===== src/rtl/alu_pkg.sv =====
// Shared opcodes, FSM states and flag bundle for the alu_mdu execute unit.
package alu_pkg;

  localparam int FN_ADD  = 0;
  localparam int FN_SUB  = 1;
  localparam int FN_AND  = 2;
  localparam int FN_OR   = 3;
  localparam int FN_XOR  = 4;
  localparam int FN_NOR  = 5;
  localparam int FN_SLT  = 6;
  localparam int FN_SLL  = 7;
  localparam int FN_SRL  = 8;
  localparam int FN_SRA  = 9;
  localparam int FN_MULU = 10;
  localparam int FN_DIVU = 11;

  typedef enum logic [1:0] {IDLE, EXEC, MUL, DIV} state_t;

  typedef struct packed {
    logic zf;
    logic of;
    logic cf;
    logic sf;
  } flags_t;

endpackage


===== src/rtl/alu_comb.sv =====
// Combinational WIDTH-bit core for the single-cycle ops plus their flags.
module alu_comb
  import alu_pkg::*;
#(
  parameter int WIDTH  = 8,
  parameter int FUNC_W = 4
) (
  input  logic [FUNC_W-1:0] func,
  input  logic [WIDTH-1:0]  a,
  input  logic [WIDTH-1:0]  b,
  output logic [WIDTH-1:0]  res,
  output flags_t            flags
);

  localparam int SH_W = $clog2(WIDTH);

  logic [SH_W-1:0] shamt;
  logic [WIDTH:0]  sum;
  logic [WIDTH:0]  diff;

  assign shamt = b[SH_W-1:0];
  assign sum   = {1'b0, a} + {1'b0, b};
  assign diff  = {1'b0, a} - {1'b0, b};

  always_comb begin
    res   = '0;
    flags = '0;
    case (func)
      FUNC_W'(FN_ADD): begin
        res      = sum[WIDTH-1:0];
        flags.cf = sum[WIDTH];
        flags.of = (a[WIDTH-1] == b[WIDTH-1]) && (sum[WIDTH-1] != a[WIDTH-1]);
      end
      FUNC_W'(FN_SUB): begin
        res      = diff[WIDTH-1:0];
        flags.cf = diff[WIDTH];
        flags.of = (a[WIDTH-1] != b[WIDTH-1]) && (diff[WIDTH-1] != a[WIDTH-1]);
      end
      FUNC_W'(FN_AND): res = a & b;
      FUNC_W'(FN_OR):  res = a | b;
      FUNC_W'(FN_XOR): res = a ^ b;
      FUNC_W'(FN_NOR): res = ~(a | b);
      FUNC_W'(FN_SLT): res = {{(WIDTH-1){1'b0}}, ($signed(a) < $signed(b))};
      FUNC_W'(FN_SLL): res = a << shamt;
      FUNC_W'(FN_SRL): res = a >> shamt;
      FUNC_W'(FN_SRA): res = WIDTH'($signed(a) >>> shamt);
      // MULU/DIVU are handled by the sequencer; illegal codes fall through to 0
      default:         res = '0;
    endcase
    flags.zf = (res == '0);
    flags.sf = res[WIDTH-1];
  end

endmodule


===== src/rtl/alu_mdu.sv =====
// Execute-stage ALU with iterative shift-add multiply and restoring divide.
module alu_mdu
  import alu_pkg::*;
#(
  parameter int WIDTH  = 8,
  parameter int FUNC_W = 4
) (
  input  logic              clk,
  input  logic              rst,
  input  logic              start,
  input  logic [FUNC_W-1:0] func,
  input  logic [WIDTH-1:0]  a,
  input  logic [WIDTH-1:0]  b,
  output logic              ready,
  output logic              done,
  output logic [WIDTH-1:0]  res,
  output logic [WIDTH-1:0]  res_hi,
  output logic              zf,
  output logic              of,
  output logic              cf,
  output logic              sf
);

  localparam int CNT_W = $clog2(WIDTH) + 1;

  state_t               state_q, state_d;
  logic [CNT_W-1:0]     cnt_q, cnt_d;
  logic [2*WIDTH-1:0]   acc_q, acc_d;
  logic [WIDTH-1:0]     opnd_q, opnd_d;
  logic [WIDTH-1:0]     res_q, res_d, res_hi_q, res_hi_d;
  flags_t               flg_q, flg_d;
  logic                 done_q, done_d;

  logic [WIDTH-1:0]     c_res;
  flags_t               c_flg;
  logic [WIDTH:0]       mul_sum;
  logic [2*WIDTH-1:0]   mul_nxt, div_nxt, it_nxt;
  logic [WIDTH:0]       rem_sh;
  logic [WIDTH-1:0]     rem_sub;

  alu_comb #(.WIDTH(WIDTH), .FUNC_W(FUNC_W)) u_comb (
    .func  (func),
    .a     (a),
    .b     (b),
    .res   (c_res),
    .flags (c_flg)
  );

  // MUL: acc = {partial hi, remaining multiplier bits}; add multiplicand then shift right
  assign mul_sum = {1'b0, acc_q[2*WIDTH-1:WIDTH]} + (acc_q[0] ? {1'b0, opnd_q} : '0);
  assign mul_nxt = {mul_sum, acc_q[WIDTH-1:1]};

  // DIV: acc = {remainder, dividend/quotient}; shift left, subtract divisor if it fits
  assign rem_sh  = acc_q[2*WIDTH-1:WIDTH-1];
  assign rem_sub = rem_sh[WIDTH-1:0] - opnd_q;
  assign div_nxt = (rem_sh >= {1'b0, opnd_q}) ? {rem_sub, acc_q[WIDTH-2:0], 1'b1}
                                              : {rem_sh[WIDTH-1:0], acc_q[WIDTH-2:0], 1'b0};

  assign it_nxt  = (state_q == MUL) ? mul_nxt : div_nxt;

  always_comb begin
    state_d  = state_q;
    cnt_d    = cnt_q;
    acc_d    = acc_q;
    opnd_d   = opnd_q;
    res_d    = res_q;
    res_hi_d = res_hi_q;
    flg_d    = flg_q;
    done_d   = 1'b0;
    case (state_q)
      IDLE, EXEC: begin
        state_d = IDLE;
        if (start) begin
          if (func == FUNC_W'(FN_MULU)) begin
            state_d = MUL;
            acc_d   = {{WIDTH{1'b0}}, b};
            opnd_d  = a;
            cnt_d   = '0;
          end else if (func == FUNC_W'(FN_DIVU) && b != '0) begin
            state_d = DIV;
            acc_d   = {{WIDTH{1'b0}}, a};
            opnd_d  = b;
            cnt_d   = '0;
          end else if (func == FUNC_W'(FN_DIVU)) begin
            state_d  = EXEC;
            done_d   = 1'b1;
            res_d    = '1;
            res_hi_d = a;
            flg_d    = '{zf: 1'b0, of: 1'b0, cf: 1'b0, sf: 1'b1};
          end else begin
            state_d  = EXEC;
            done_d   = 1'b1;
            res_d    = c_res;
            res_hi_d = '0;
            flg_d    = c_flg;
          end
        end
      end
      MUL, DIV: begin
        acc_d = it_nxt;
        cnt_d = cnt_q + 1'b1;
        if (cnt_q == CNT_W'(WIDTH - 1)) begin
          state_d  = IDLE;
          cnt_d    = '0;
          done_d   = 1'b1;
          res_d    = it_nxt[WIDTH-1:0];
          res_hi_d = it_nxt[2*WIDTH-1:WIDTH];
          flg_d.zf = (it_nxt[WIDTH-1:0] == '0);
          flg_d.sf = it_nxt[WIDTH-1];
          flg_d.of = (state_q == MUL) && (it_nxt[2*WIDTH-1:WIDTH] != '0);
          flg_d.cf = flg_d.of;
        end
      end
      default: state_d = IDLE;
    endcase
  end

  always_ff @(posedge clk or posedge rst) begin
    if (rst) begin
      state_q  <= IDLE;
      cnt_q    <= '0;
      acc_q    <= '0;
      opnd_q   <= '0;
      res_q    <= '0;
      res_hi_q <= '0;
      flg_q    <= '0;
      done_q   <= 1'b0;
    end else begin
      state_q  <= state_d;
      cnt_q    <= cnt_d;
      acc_q    <= acc_d;
      opnd_q   <= opnd_d;
      res_q    <= res_d;
      res_hi_q <= res_hi_d;
      flg_q    <= flg_d;
      done_q   <= done_d;
    end
  end

  assign ready  = (state_q == IDLE) || (state_q == EXEC);
  assign done   = done_q;
  assign res    = res_q;
  assign res_hi = res_hi_q;
  assign zf     = flg_q.zf;
  assign of     = flg_q.of;
  assign cf     = flg_q.cf;
  assign sf     = flg_q.sf;

endmodule


===== config.mk =====
export PLATFORM = asap7
export DESIGN_NAME = alu_mdu
export DESIGN_NICKNAME = d
export VERILOG_FILES = /design/src/rtl/alu_pkg.sv /design/src/rtl/alu_comb.sv /design/src/rtl/alu_mdu.sv
export SDC_FILE = /design/constraint.sdc
export NUM_CORES = 1
export LEC_CHECK = 0
export BUFFER_PORTS_ARGS = -buffer_cell BUFx3_ASAP7_75t_R
export CAP_MARGIN = 25
export CORE_MARGIN = 1
export CORE_UTILIZATION = 62
export CORNER = BC
export CTS_CLUSTER_SIZE = 10
export DETAILED_ROUTE_END_ITERATION = 10
export PLACE_DENSITY = 0.83
export SYNTH_ARGS = -nofsm -noshare
export SYNTH_HDL_FRONTEND = slang
export SYNTH_HIERARCHICAL = 1
export SYNTH_MINIMUM_KEEP_SIZE = 0
export SYNTH_SLANG_ARGS = --single-unit

===== constraint.sdc =====
# times in ps, capacitances in fF
create_clock -name clk -period 393 [get_ports clk]
set_input_delay 19.65 -clock clk [delete_from_list [all_inputs] [get_ports clk]]
set_output_delay 19.65 -clock clk [all_outputs]
set_load 1 [all_outputs]

=== Word-level counts from Yosys, hierarchy flattened ===
Index checks and enable logic that the tools add are counted.

* $add $sub $neg: 5
* Magnitude comparators: 2
* Equal/unequal tests: 24
* Shift operators: 3
* Multiplexer cells: 44
* Bitwise gates (word level): 4
* Reduce and logical (&&, ||, !) cells: 17

{| class="wikitable"
|+ Operators by type and width
! kind !! count
|-
| $mux W8 || 13
|-
| $mux W16 || 5
|-
| $pmux W8 S10 || 1
|-
| $mux W4 || 9
|-
| $pmux W16 S2 || 1
|-
| $pmux W8 S2 || 2
|-
| $eq A4 B3 Y1 const B || 5
|-
| $add A8 B8 Y9 || 2
|-
| $eq A4 B4 Y1 const B || 4
|-
| $logic_not A8 Y1 || 2
|-
| $pmux W4 S2 || 2
|-
| $reduce_bool A8 Y1 || 2
|-
| $ge A9 B8 Y1 || 1
|-
| $sub A8 B8 Y9 || 1
|-
| $and A8 B8 Y8 || 1
|-
| $eq A4 B2 Y1 const B || 2
|-
| $lt A8 B8 Y1 || 1
|-
| $mux W2 || 4
|-
| $ne A2 B2 Y1 const B || 4
|-
| $not A8 Y8 || 1
|-
| $or A8 B8 Y8 || 1
|-
| $pmux W2 S2 || 2
|-
| $shl A8 B3 Y8 || 1
|-
| $shr A8 B3 Y8 || 1
|-
| 21 further kinds || 31
|}

* Flip-flop bits (word level): 51
* Input port bits: 23
* Output and inout port bits: 22

=== Logic depth before layout (Yosys ltp) ===
Gate-level depths: netlist (run 1).

* Depth in word-level cells: 9
* Gate-level depth with buffers: 16

=== Modules after synthesis ===
The synthesis (run 1) kept the hierarchy.

{| class="wikitable"
|+ Modules (own cells, without submodules)
! module !! instances !! cells an instance !! area each (um^2)
|-
| alu_mdu || 1 || 475 || 60.536
|-
| alu_comb || 1 || 300 || 31.332
|}

=== Least setup slack after synthesis (run 1) ===
Ideal clock, no wire load.

* Path kind: reg-to-reg
* From: register acc_q[0]
* To: register flg_q (netlist bit cf)
* Arrival: 328.3 ps
* Slack: 59.1 ps
* Cell stages (with the launch flop): 13
* Path through: DFFASRHQNx1 > BUFx2 > BUFx2 > NOR2x1 > FAx1 > OA22x2 > OA21x2 > OA33x2 > XNOR2x2 > AO221x1 > OR3x1 > OR4x1 > OA31x2

* Word-level cells in the longest chain between the ends: 7

{| class="wikitable"
|+ RTL lines
! item !! line !! RTL
|-
| start: declaration || alu_mdu.sv:28 || <nowiki>logic [2*WIDTH-1:0] acc_q, acc_d;</nowiki>
|-
| start signal: assignment || alu_mdu.sv:122 || <nowiki>acc_q <= '0;</nowiki>
|-
| start signal: assignment || alu_mdu.sv:131 || <nowiki>acc_q <= acc_d;</nowiki>
|-
| $mux W8 || alu_mdu.sv:50 || <nowiki>assign mul_sum = {1'b0, acc_q[2*WIDTH-1:WIDTH]} + (acc_q[0] ? {1'b0, opnd_q} : '0);</nowiki>
|-
| $add A8 B8 Y9 || alu_mdu.sv:50 ||
|-
| $mux W16 || alu_mdu.sv:59 || <nowiki>assign it_nxt = (state_q == MUL) ? mul_nxt : div_nxt;</nowiki>
|-
| $reduce_bool A8 Y1 || alu_mdu.sv:110 || <nowiki>flg_d.of = (state_q == MUL) && (it_nxt[2*WIDTH-1:WIDTH] != '0);</nowiki>
|-
| $logic_and A1 B1 Y1 || alu_mdu.sv:110 ||
|-
| $mux W4 || alu_mdu.sv:102 || <nowiki>if (cnt_q == CNT_W'(WIDTH - 1)) begin</nowiki>
|-
| $pmux W4 S2 || alu_mdu.sv:70 || <nowiki>case (state_q)</nowiki>
|-
| end signal: assignment || alu_mdu.sv:135 || <nowiki>flg_q <= flg_d;</nowiki>
|-
| end: declaration || alu_mdu.sv:31 || <nowiki>flags_t flg_q, flg_d;</nowiki>
|}

Every way passes these cells. The select of a mux whose other input is x is not followed.
A chain may end at the register's enable or synchronous reset.

=== Worst setup path after layout (run 1) ===
* From: register acc_q[8]
* To: register flg_q (netlist bit cf)

* Word-level cells in the longest chain between the ends: 7
* Elaborated cells on any way between the ends: 9
* Classes of those cells: add/sub (2); order compare (1); mux (4); reduce/logical (2)

{| class="wikitable"
|+ RTL lines
! item !! line !! RTL
|-
| $sub A8 B8 Y8 / $ge A9 B8 Y1 (equally long branches) || alu_mdu.sv:55, alu_mdu.sv:56 ||
|-
| $mux W16 || alu_mdu.sv:56 || <nowiki>assign div_nxt = (rem_sh >= {1'b0, opnd_q}) ? {rem_sub, acc_q[WIDTH-2:0], 1'b1}</nowiki>
|-
| $mux W16 * || alu_mdu.sv:59 ||
|-
| $reduce_bool A8 Y1 * || alu_mdu.sv:110 ||
|-
| $logic_and A1 B1 Y1 * || alu_mdu.sv:110 ||
|-
| $mux W4 * || alu_mdu.sv:102 ||
|-
| $pmux W4 S2 * || alu_mdu.sv:70 ||
|}

Mark *: on every way between the ends. The rest lies on a longest branch, timed or not. The select of a mux whose other input is x is not followed.

==> results of run 1 <==
==> cell usage in the layout, fill, tap and decap left out, drive strengths merged, types with 9 or more instances in the layout <==
cell and count:
INV 93, AO21 84, OA211 61, BUF 61
AND2 55, DFFASRHQN 51, TIEHI 51, OA21 47
NAND2 41, OR3 27, XNOR2 26, OR2 23
AND3 23, OAI21 19, AO221 16, OR4 16
NOR2 13, XOR2 12, AOI21 12, AO22 9
MAJ 9
==> final timing paths <==
| path | slack (ps) | depth (start not counted) | start | endpoint |
|---|---|---|---|---|
| max | 61 | 11 | acc_q[8]$_DFFE_PP0P_ | cf$_DFFE_PP0P_ |
| min in group asynchronous | 9 | 2 | rst | acc_q[6]$_DFFE_PP0P_ |
| max reg2reg | 61 | 11 | acc_q[8]$_DFFE_PP0P_ | cf$_DFFE_PP0P_ |
| min | 2 | 3 | start | state_q[0]$_DFFE_PP0P_ |
| min reg2reg | 40 | 1 | res_hi[6]$_DFFE_PP0P_ | res_hi[6]$_DFFE_PP0P_ |
| max in group asynchronous | 307 | 3 | rst | res[3]$_DFFE_PP0P_ |
==> cells by family after synthesis <==
kind of cell,synth area share (%)
adder cells (fa/ha/maj),2.62
buffers and inverters,10.4
other,0.0476
AND/OR/NAND/NOR,22.8
XOR/XNOR,6.63
AO/OA/AOI/OAI,36.4
flip-flops,21.0
==> report_power, final <==
part | internal (mW) | leakage, nW | switching [mW] | total [mW]
clock network | 0.0380 | 0.643 | 0.0740 | 0.112
logic | 0.761 | 49.6 | 0.719 | 1.48
registers | 0.343 | 5.94 | 0.137 | 0.480
total | 1.14 | 56.2 | 0.930 | 2.07
==> flip-flops by register name, summed over array words and instances (netlist names) <==
register	count
state_q	2
res	8
of	1
done	1
opnd_q	8
cf	1
acc_q	16
sf	1
zf	1
res_hi	8
cnt_q	4
==> routing by layer <==
| layer | global-route usage, % | wire [um] |
|---|---|---|
| M2 | 30.3 | 701 |
| M7 | 0 | 0 |
| M6 | 0 | 0 |
| M4 | 2.28 | 304 |
| M5 | 2.40 | 41 |
| M3 | 28.3 | 1140 |
==> worst max-delay path, stage by stage, from the launching register on <==
cell         delay, ps
DFFASRHQNx1         68
OR3x1               30
INVx1               11
FAx1                23
OA22x2              25
OA21x2              17
OA33x2              33
XNOR2x2             21
AO221x1             25
OR3x1               22
OR4x1               34
OA31x2              20
==> repair_timing <==
action,CTS,global route
hold buffers,1,0
endpoints found under the hold margin,1,0
endpoints found under the setup margin,0,0
==> area by class of cell <==
cell class / count / area (um2)
multi-input combinational: 568 / 62.9
fill: 775 / 46.5
sequential: 51 / 19.3
timing repair buffer: 56 / 4.88
inverter: 91 / 4.18
tap: 88 / 2.57
tie: 51 / 2.23
clock inverter: 3 / 0.539
clock buffer: 5 / 0.510
==> results.toml, run 1 <==
[placement]
place_inst = 904
preCtsSetupSlack_ps = 34.1
postPlaceCellArea_um2 = 96.1
place_hpwl_um = 1650
io_buffers = 44
place_congestion = 0.575

[final_layout]
antenna_cells = 0
nets = 853
stdcell_count = 913
drive_gt1_share_pct = 39.4
utilization_pct = 67.6
fin_area_um2 = 97.2
areaGrowthSynthToFinish_pct = 5.78

[synthesis]
syn_area_um2 = 91.9
ys_seq_area_share_pct = 21.0
synth_common_cells = "AO21x1, INVx1, OA211x2"
postSynthAreaPerCell_um2 = 0.119
synth_flop_cell = "DFFASRHQNx1"
ys_types = 49
netlist.area_leader.share_pct = 21.0
syn-instance-count = 775
synth.ff_latch_count = 51
synth_top_cell_by_area = "DFFASRHQNx1"
synth.most_common_cell = "AO21x1"
synthTopCellsByArea = "DFFASRHQNx1, AO21x1, OA211x2"
async_reset_ff_share_pct = 100
ys_warn_count = 33

[setup_path]
start_kind = "flip-flop"
crit_required_ps = 438
worst_setup_path_end_kind = "flip-flop"
critPathMaxFanout = 8
cp.arrival_ps = 377
critPathKind = "flip-flop to flip-flop"

[drt]
drtAntennaViolNets = 0
wirelength_um = 2190
vias_per_cell = 8.68
drc = 0
first_iter_violations = 303
dr.pass1.iters = 4
wl_per_cell_um = 2.39
num_vias = 7929

[clock_tree]
root_buffer = "BUFx4"
cts.path.max_buffers = 2
htreeDepth = 2
cts-resized-gates = 0
cts_sinks = 51
clock_latency_ps = 47
clk_pin_slew_ps = 24
cts_buffers = 5
cts_tree = "built"
cts_setup_buffers = 0

[die]
die_y_um = 14.2
io_pins = 45
die_w_um = 14.2
initial_core_util_pct = 63.9
die-area_um2 = 201
core_area_um2 = 144
num_rows = 44

[sta]
worstMarginPinSlew_ps = 168
setup_viol = 0
finalHoldViolCount = 0
min_period_over_period_pct = 84.4
fin_skew_ps = 4.57
tns_ps = 0
period_minus_slack_ps = 332
slew-limit-headroom_pct = 47.4
fin_ws_ps = 61.2
timing.fmax_mhz = 3010
hold_ws_ps = 2.29
rsz0062_at_grt = "false"
finalMaxSlewViolations = 0

[flow_run]
maxCapViolations = 0

[pwr]
p_leak_nw = 56.2
total_power_mw = 2.07
powerDensity_mw_per_mm2 = 21300
irDropWorstVdd_uv = 5830

[global_routing]
grt_pass1_vias = 6933
grt_max_degree = 41
gr-usage-all-layers_pct = 13.1
grt_pass1_wl_um = 3410
grt_overflow = 0

[run_status]
status = "completed"

[hold_path]
min_path_type = "input pin to flip-flop"
Power figures use the tool's default switching activity.
==> inputs of run 2 (changes only) <==
- CORE_UTILIZATION: 62 -> 56
- PLACE_DENSITY: 0.83 -> 0.79
- clock period: 393 -> 270 ps (I/O delays scaled with it)
==> results.toml, run 2 (synthesis gave the netlist of run 1 again) <==
[drt]
dr.pass1.iters = 4
m2Wirelength_um = 745
wl_m4_um = 306
drtAntennaViolNets = 0
wirelength_um = 2370
m3_length_um = 1270
drc = 0
first_iter_violations = 299
dr.max_layer_used = "M6"
num_vias = 8332
wl_per_cell_um = 2.27
vias_per_cell = 7.98

[pwr]
swShare_pct = 42.4
p_leak_nw = 67.0
irDropWorstVdd_uv = 10400
total_power_mw = 3.43
p_sw_mw = 1.45
powerDensity_mw_per_mm2 = 31200
share_comb_of_total_power_pct = 77.5
p_clk_share_pct = 4.9
p_seq_share_pct = 17.7
internal-power_mw = 1.97

[clock_tree]
root_buffer = "BUFx4"
clock_latency_ps = 46
htreeDepth = 2
cts_sinks = 51
cts_buffers = 5
cts_tree = "built"
clk_pin_slew_ps = 25
cts.path.max_buffers = 2

[sta]
worstMarginPinSlew_ps = 131
period_minus_slack_ps = 306
tns_ps = -171
rsz0062_at_grt = "true"
slew-limit-headroom_pct = 59.2
fin_skew_ps = 4.08
finalHoldViolCount = 0
min_period_over_period_pct = 113
setup_viol = 12
timing.fmax_mhz = 3270
finalMaxSlewViolations = 0
fin_ws_ps = -35.8

[setup_path]
critPathMaxFanout = 3
critPathKind = "flip-flop to flip-flop"
crit_required_ps = 314
crit_start = "acc_q[8]$_DFFE_PP0P_"
r2r-start = "acc_q[8]$_DFFE_PP0P_"
cp.arrival_ps = 349
worst_setup_path_end_kind = "flip-flop"
start_kind = "flip-flop"

[final_layout]
largest_reg_flops = 16
top_register = "acc_q"
ff_latch_area_um2 = 19.3
drive_gt1_share_pct = 48.4
mostFrequentLayoutCell = "BUFx3"
areaGrowthSynthToFinish_pct = 19.4
mostFrequentLayoutCells = "BUFx3, AO21x1, INVx1"
antenna_cells = 0
nets = 978
multi_input_area_um2 = 63.3
fill_cells = 858

[global_routing]
grt_overflow = 0
grt_max_degree = 52
grt_pass1_vias = 7410
grt_pass1_wl_um = 3710
gr-usage-all-layers_pct = 13.2

[die]
core_area_um2 = 162
die-area_um2 = 219
num_rows = 47
die_w_um = 14.8
io_pins = 45
initial_core_util_pct = 56.8
die_y_um = 14.8

[placement]
place_hpwl_um = 1840
place_congestion = 0.614
io_buffers = 44

[run_status]
status = "finished, violations left"
violations = "setup timing"

[hold_path]
hp-start = "a[7]"
min_path_type = "input pin to flip-flop"

[flow_run]
maxCapViolations = 0
## run 2: worst max-delay path: stages (launching register included)
cell	delay (ps)
DFFASRHQNx1	49
OR3x1	29
INVx2	10
FAx1	21
OA22x2	24
OA21x2	17
OA33x2	32
XNOR2x2	20
AO221x1	24
OR3x1	22
OR4x1	34
OA31x2	20
## run 2: final timing paths
kind,to,slack (ps),cells after the start
min,acc_q[7]$_DFFE_PP0P_,5,3
max,of$_DFFE_PP0P_,-36,11
max in group asynchronous,opnd_q[5]$_DFFE_PP0P_,228,4
min reg2reg,res_hi[6]$_DFFE_PP0P_,39,1
max reg2reg,of$_DFFE_PP0P_,-36,11
min in group asynchronous,cf$_DFFE_PP0P_,5,4
## run 2: stage by stage
step | cell area [um2] | instances | setup WS, ps | util, % | hold WS [ps]
after global routing | 110 | 1044 | -40.7 | 67.8 | 4.40
after global placement | 107 | 1024 | -45.6 | 66.1 | 38.7
after CTS | 109 | 1041 | -31.4 | 67.4 | 0.231
after detailed placement | 107 | 1024 | -50.7 | 66.1 | 39.0
after floorplan | 94.6 | 825 | -52.2 | - | 18.5
final | 110 | 1044 | -35.8 | 67.8 | 5.20
## run 2: power groups by stage
stage / sequential (mW) / clock, mW / combinational [mW]
2_1_floorplan: 0.602 / 0 / 1.97
3_3_place_gp: 0.607 / 0 / 2.51
3_5_place_dp: 0.612 / 0 / 2.54
4_1_cts: 0.603 / 0.165 / 2.60
5_1_grt: 0.612 / 0.174 / 2.73
6_report: 0.605 / 0.166 / 2.65
## run 2: area by class of cell
cell class | count | share of cell area, %
clock inverters | 3 | 0.492
tie cells | 51 | 2.03
well taps | 94 | 2.50
clock buffers | 5 | 0.465
multi-input cells | 568 | 57.7
repair buffers | 181 | 15.2
flip-flops and latches | 51 | 17.6
inverters | 91 | 3.95
## run 2: repair_timing
| item | 4_1_cts | 5_1_grt |
|---|---|---|
| setup endpoints to repair | 13 | 16 |
| pin swaps | 29 | 29 |
| resized for setup | 5 | 13 |
| endpoints found under the hold margin | 2 | 1 |
| setup buffers | 7 | 3 |
| hold buffers | 2 | 1 |
## run 2: metal layers
metal / track usage [%] / vias to the layer above
M4: 1.91 / 44
M2: 29.9 / 4518
M3: 29.7 / 704
M6: 0 / 0
M1: - / 3064
M5: 1.95 / 2
M7: 0 / -
==> inputs of run 3 (changes only) <==
- CORE_UTILIZATION: 56 -> 45
- PLACE_DENSITY: 0.79 -> 0.66
==> results.toml, run 3 (synthesis gave the netlist of run 1 again) <==
[run_status]
status = "finished, violations left"
violations = "setup timing"

[drt]
wirelength_um = 2350
num_vias = 8095
dr.pass1.iters = 4
wl_per_cell_um = 2.21
dr.max_layer_used = "M5"
vias_per_cell = 7.59
m3_length_um = 1180
m2Wirelength_um = 891
first_iter_violations = 237
wl_m4_um = 251
drtAntennaViolNets = 0
drc = 0

[final_layout]
drive_gt1_share_pct = 48.8
mostFrequentLayoutCells = "BUFx3, AO21x1, INVx1"
antenna_cells = 0
stdcell_count = 1067
ff_latch_area_um2 = 19.3
mostFrequentLayoutCell = "BUFx3"
fill_cells = 1109
largest_reg_flops = 16
multi_input_area_um2 = 63.2
fin_area_um2 = 111
utilization_pct = 55.6
nets = 991
top_register = "acc_q"
areaGrowthSynthToFinish_pct = 21.1

[placement]
io_buffers = 44
place_inst = 1047
place_hpwl_um = 1850
preCtsSetupSlack_ps = -50.0
place_congestion = 0.587
postPlaceCellArea_um2 = 108

[sta]
finalHoldViolCount = 0
tns_ps = -182
slew-limit-headroom_pct = 61.1
timing.fmax_mhz = 3270
fin_ws_ps = -35.4
fin_skew_ps = 3.75
finalMaxSlewViolations = 0
min_period_over_period_pct = 113
setup_viol = 13
period_minus_slack_ps = 305
worstMarginPinSlew_ps = 124
rsz0062_at_grt = "true"

[die]
die_y_um = 16.3
core_area_um2 = 200
initial_core_util_pct = 45.9
die-area_um2 = 265
num_rows = 52
die_w_um = 16.3
io_pins = 45

[global_routing]
gr-usage-all-layers_pct = 10.5
grt_pass1_vias = 7074
grt_overflow = 0
grt_pass1_wl_um = 3600
grt_max_degree = 35

[pwr]
powerDensity_mw_per_mm2 = 30700
p_leak_nw = 68.5
irDropWorstVdd_uv = 9510

[clock_tree]
clk_pin_slew_ps = 24
root_buffer = "BUFx4"
cts_tree = "built"
cts.path.max_buffers = 2
cts_sinks = 51
clock_latency_ps = 46
cts_buffers = 5
htreeDepth = 2

[setup_path]
critPathMaxFanout = 3
cp.arrival_ps = 348
crit_required_ps = 313
reg2regPathDepth = 11
critPathKind = "flip-flop to flip-flop"
start_kind = "flip-flop"
worst_setup_path_end_kind = "flip-flop"

[flow_run]
maxCapViolations = 0

[hold_path]
min_path_type = "input pin to asynchronous set/reset pin"
-- run 3: final timing paths --
check,start,endpoint,slack (ps)
worst max-delay path,acc_q[8]$_DFFE_PP0P_,of$_DFFE_PP0P_,-35
worst min-delay path,rst,res[7]$_DFFE_PP0P_,5
worst max register to register,acc_q[8]$_DFFE_PP0P_,of$_DFFE_PP0P_,-35
worst min register to register,res_hi[6]$_DFFE_PP0P_,res_hi[6]$_DFFE_PP0P_,39
max in group asynchronous,rst,acc_q[11]$_DFFE_PP0P_,196
min in group clk,a[7],acc_q[7]$_DFFE_PP0P_,7
-- run 3: final cells by class --
| type | instances | area share, % |
|---|---|---|
| multi-input combinational | 568 | 56.9 |
| sequential | 51 | 17.4 |
| timing repair buffer | 194 | 16.2 |
| inverter | 91 | 3.87 |
| tap | 104 | 2.73 |
| tie | 51 | 2.01 |
| clock inverter | 3 | 0.485 |
| clock buffer | 5 | 0.459 |
-- run 3: worst max-delay path, stage by stage, from the launching register on --
cell and delay, ps:
DFFASRHQNx1 49, OR3x1 26, INVx1 11, FAx1 22, OA22x2 27, OA21x2 17
OA33x2 30, XNOR2x2 20, AO221x1 25, OR3x1 22, OR4x1 33, OA31x2 19
-- run 3: what timing repair did --
item / 4_1_cts / 5_1_grt
hold buffers: 2 / 0
setup endpoints to repair: 11 / 15
setup buffers: 2 / 8
pin swaps: 23 / 35
endpoints found under the hold margin: 20 / 0
gates resized for setup: 3 / 15
-- run 3: metrics by stage --
step,power (mW),hold WS [ps]
3_3_place_gp,3.15,38.5
4_1_cts,3.34,4.76
3_5_place_dp,3.16,38.9
2_1_floorplan,2.58,18.5
6_report,3.42,5.01
5_1_grt,3.52,5.64
-- run 3: layer usage --
metal / vias up / track usage, %
M7: - / 0
M6: 0 / 0
M5: 0 / 1.42
M4: 32 / 1.88
M3: 505 / 21.9
M2: 4469 / 25.3
M1: 3089 / -
-- run 3: report_power, final --
group          leakage (nW)  internal (mW)  total, mW  switching (mW)
combinational          61.9           1.43       2.65            1.22
sequential             5.94          0.499      0.604           0.105
clock                 0.643         0.0555      0.164           0.109
total                  68.5           1.99       3.42            1.43
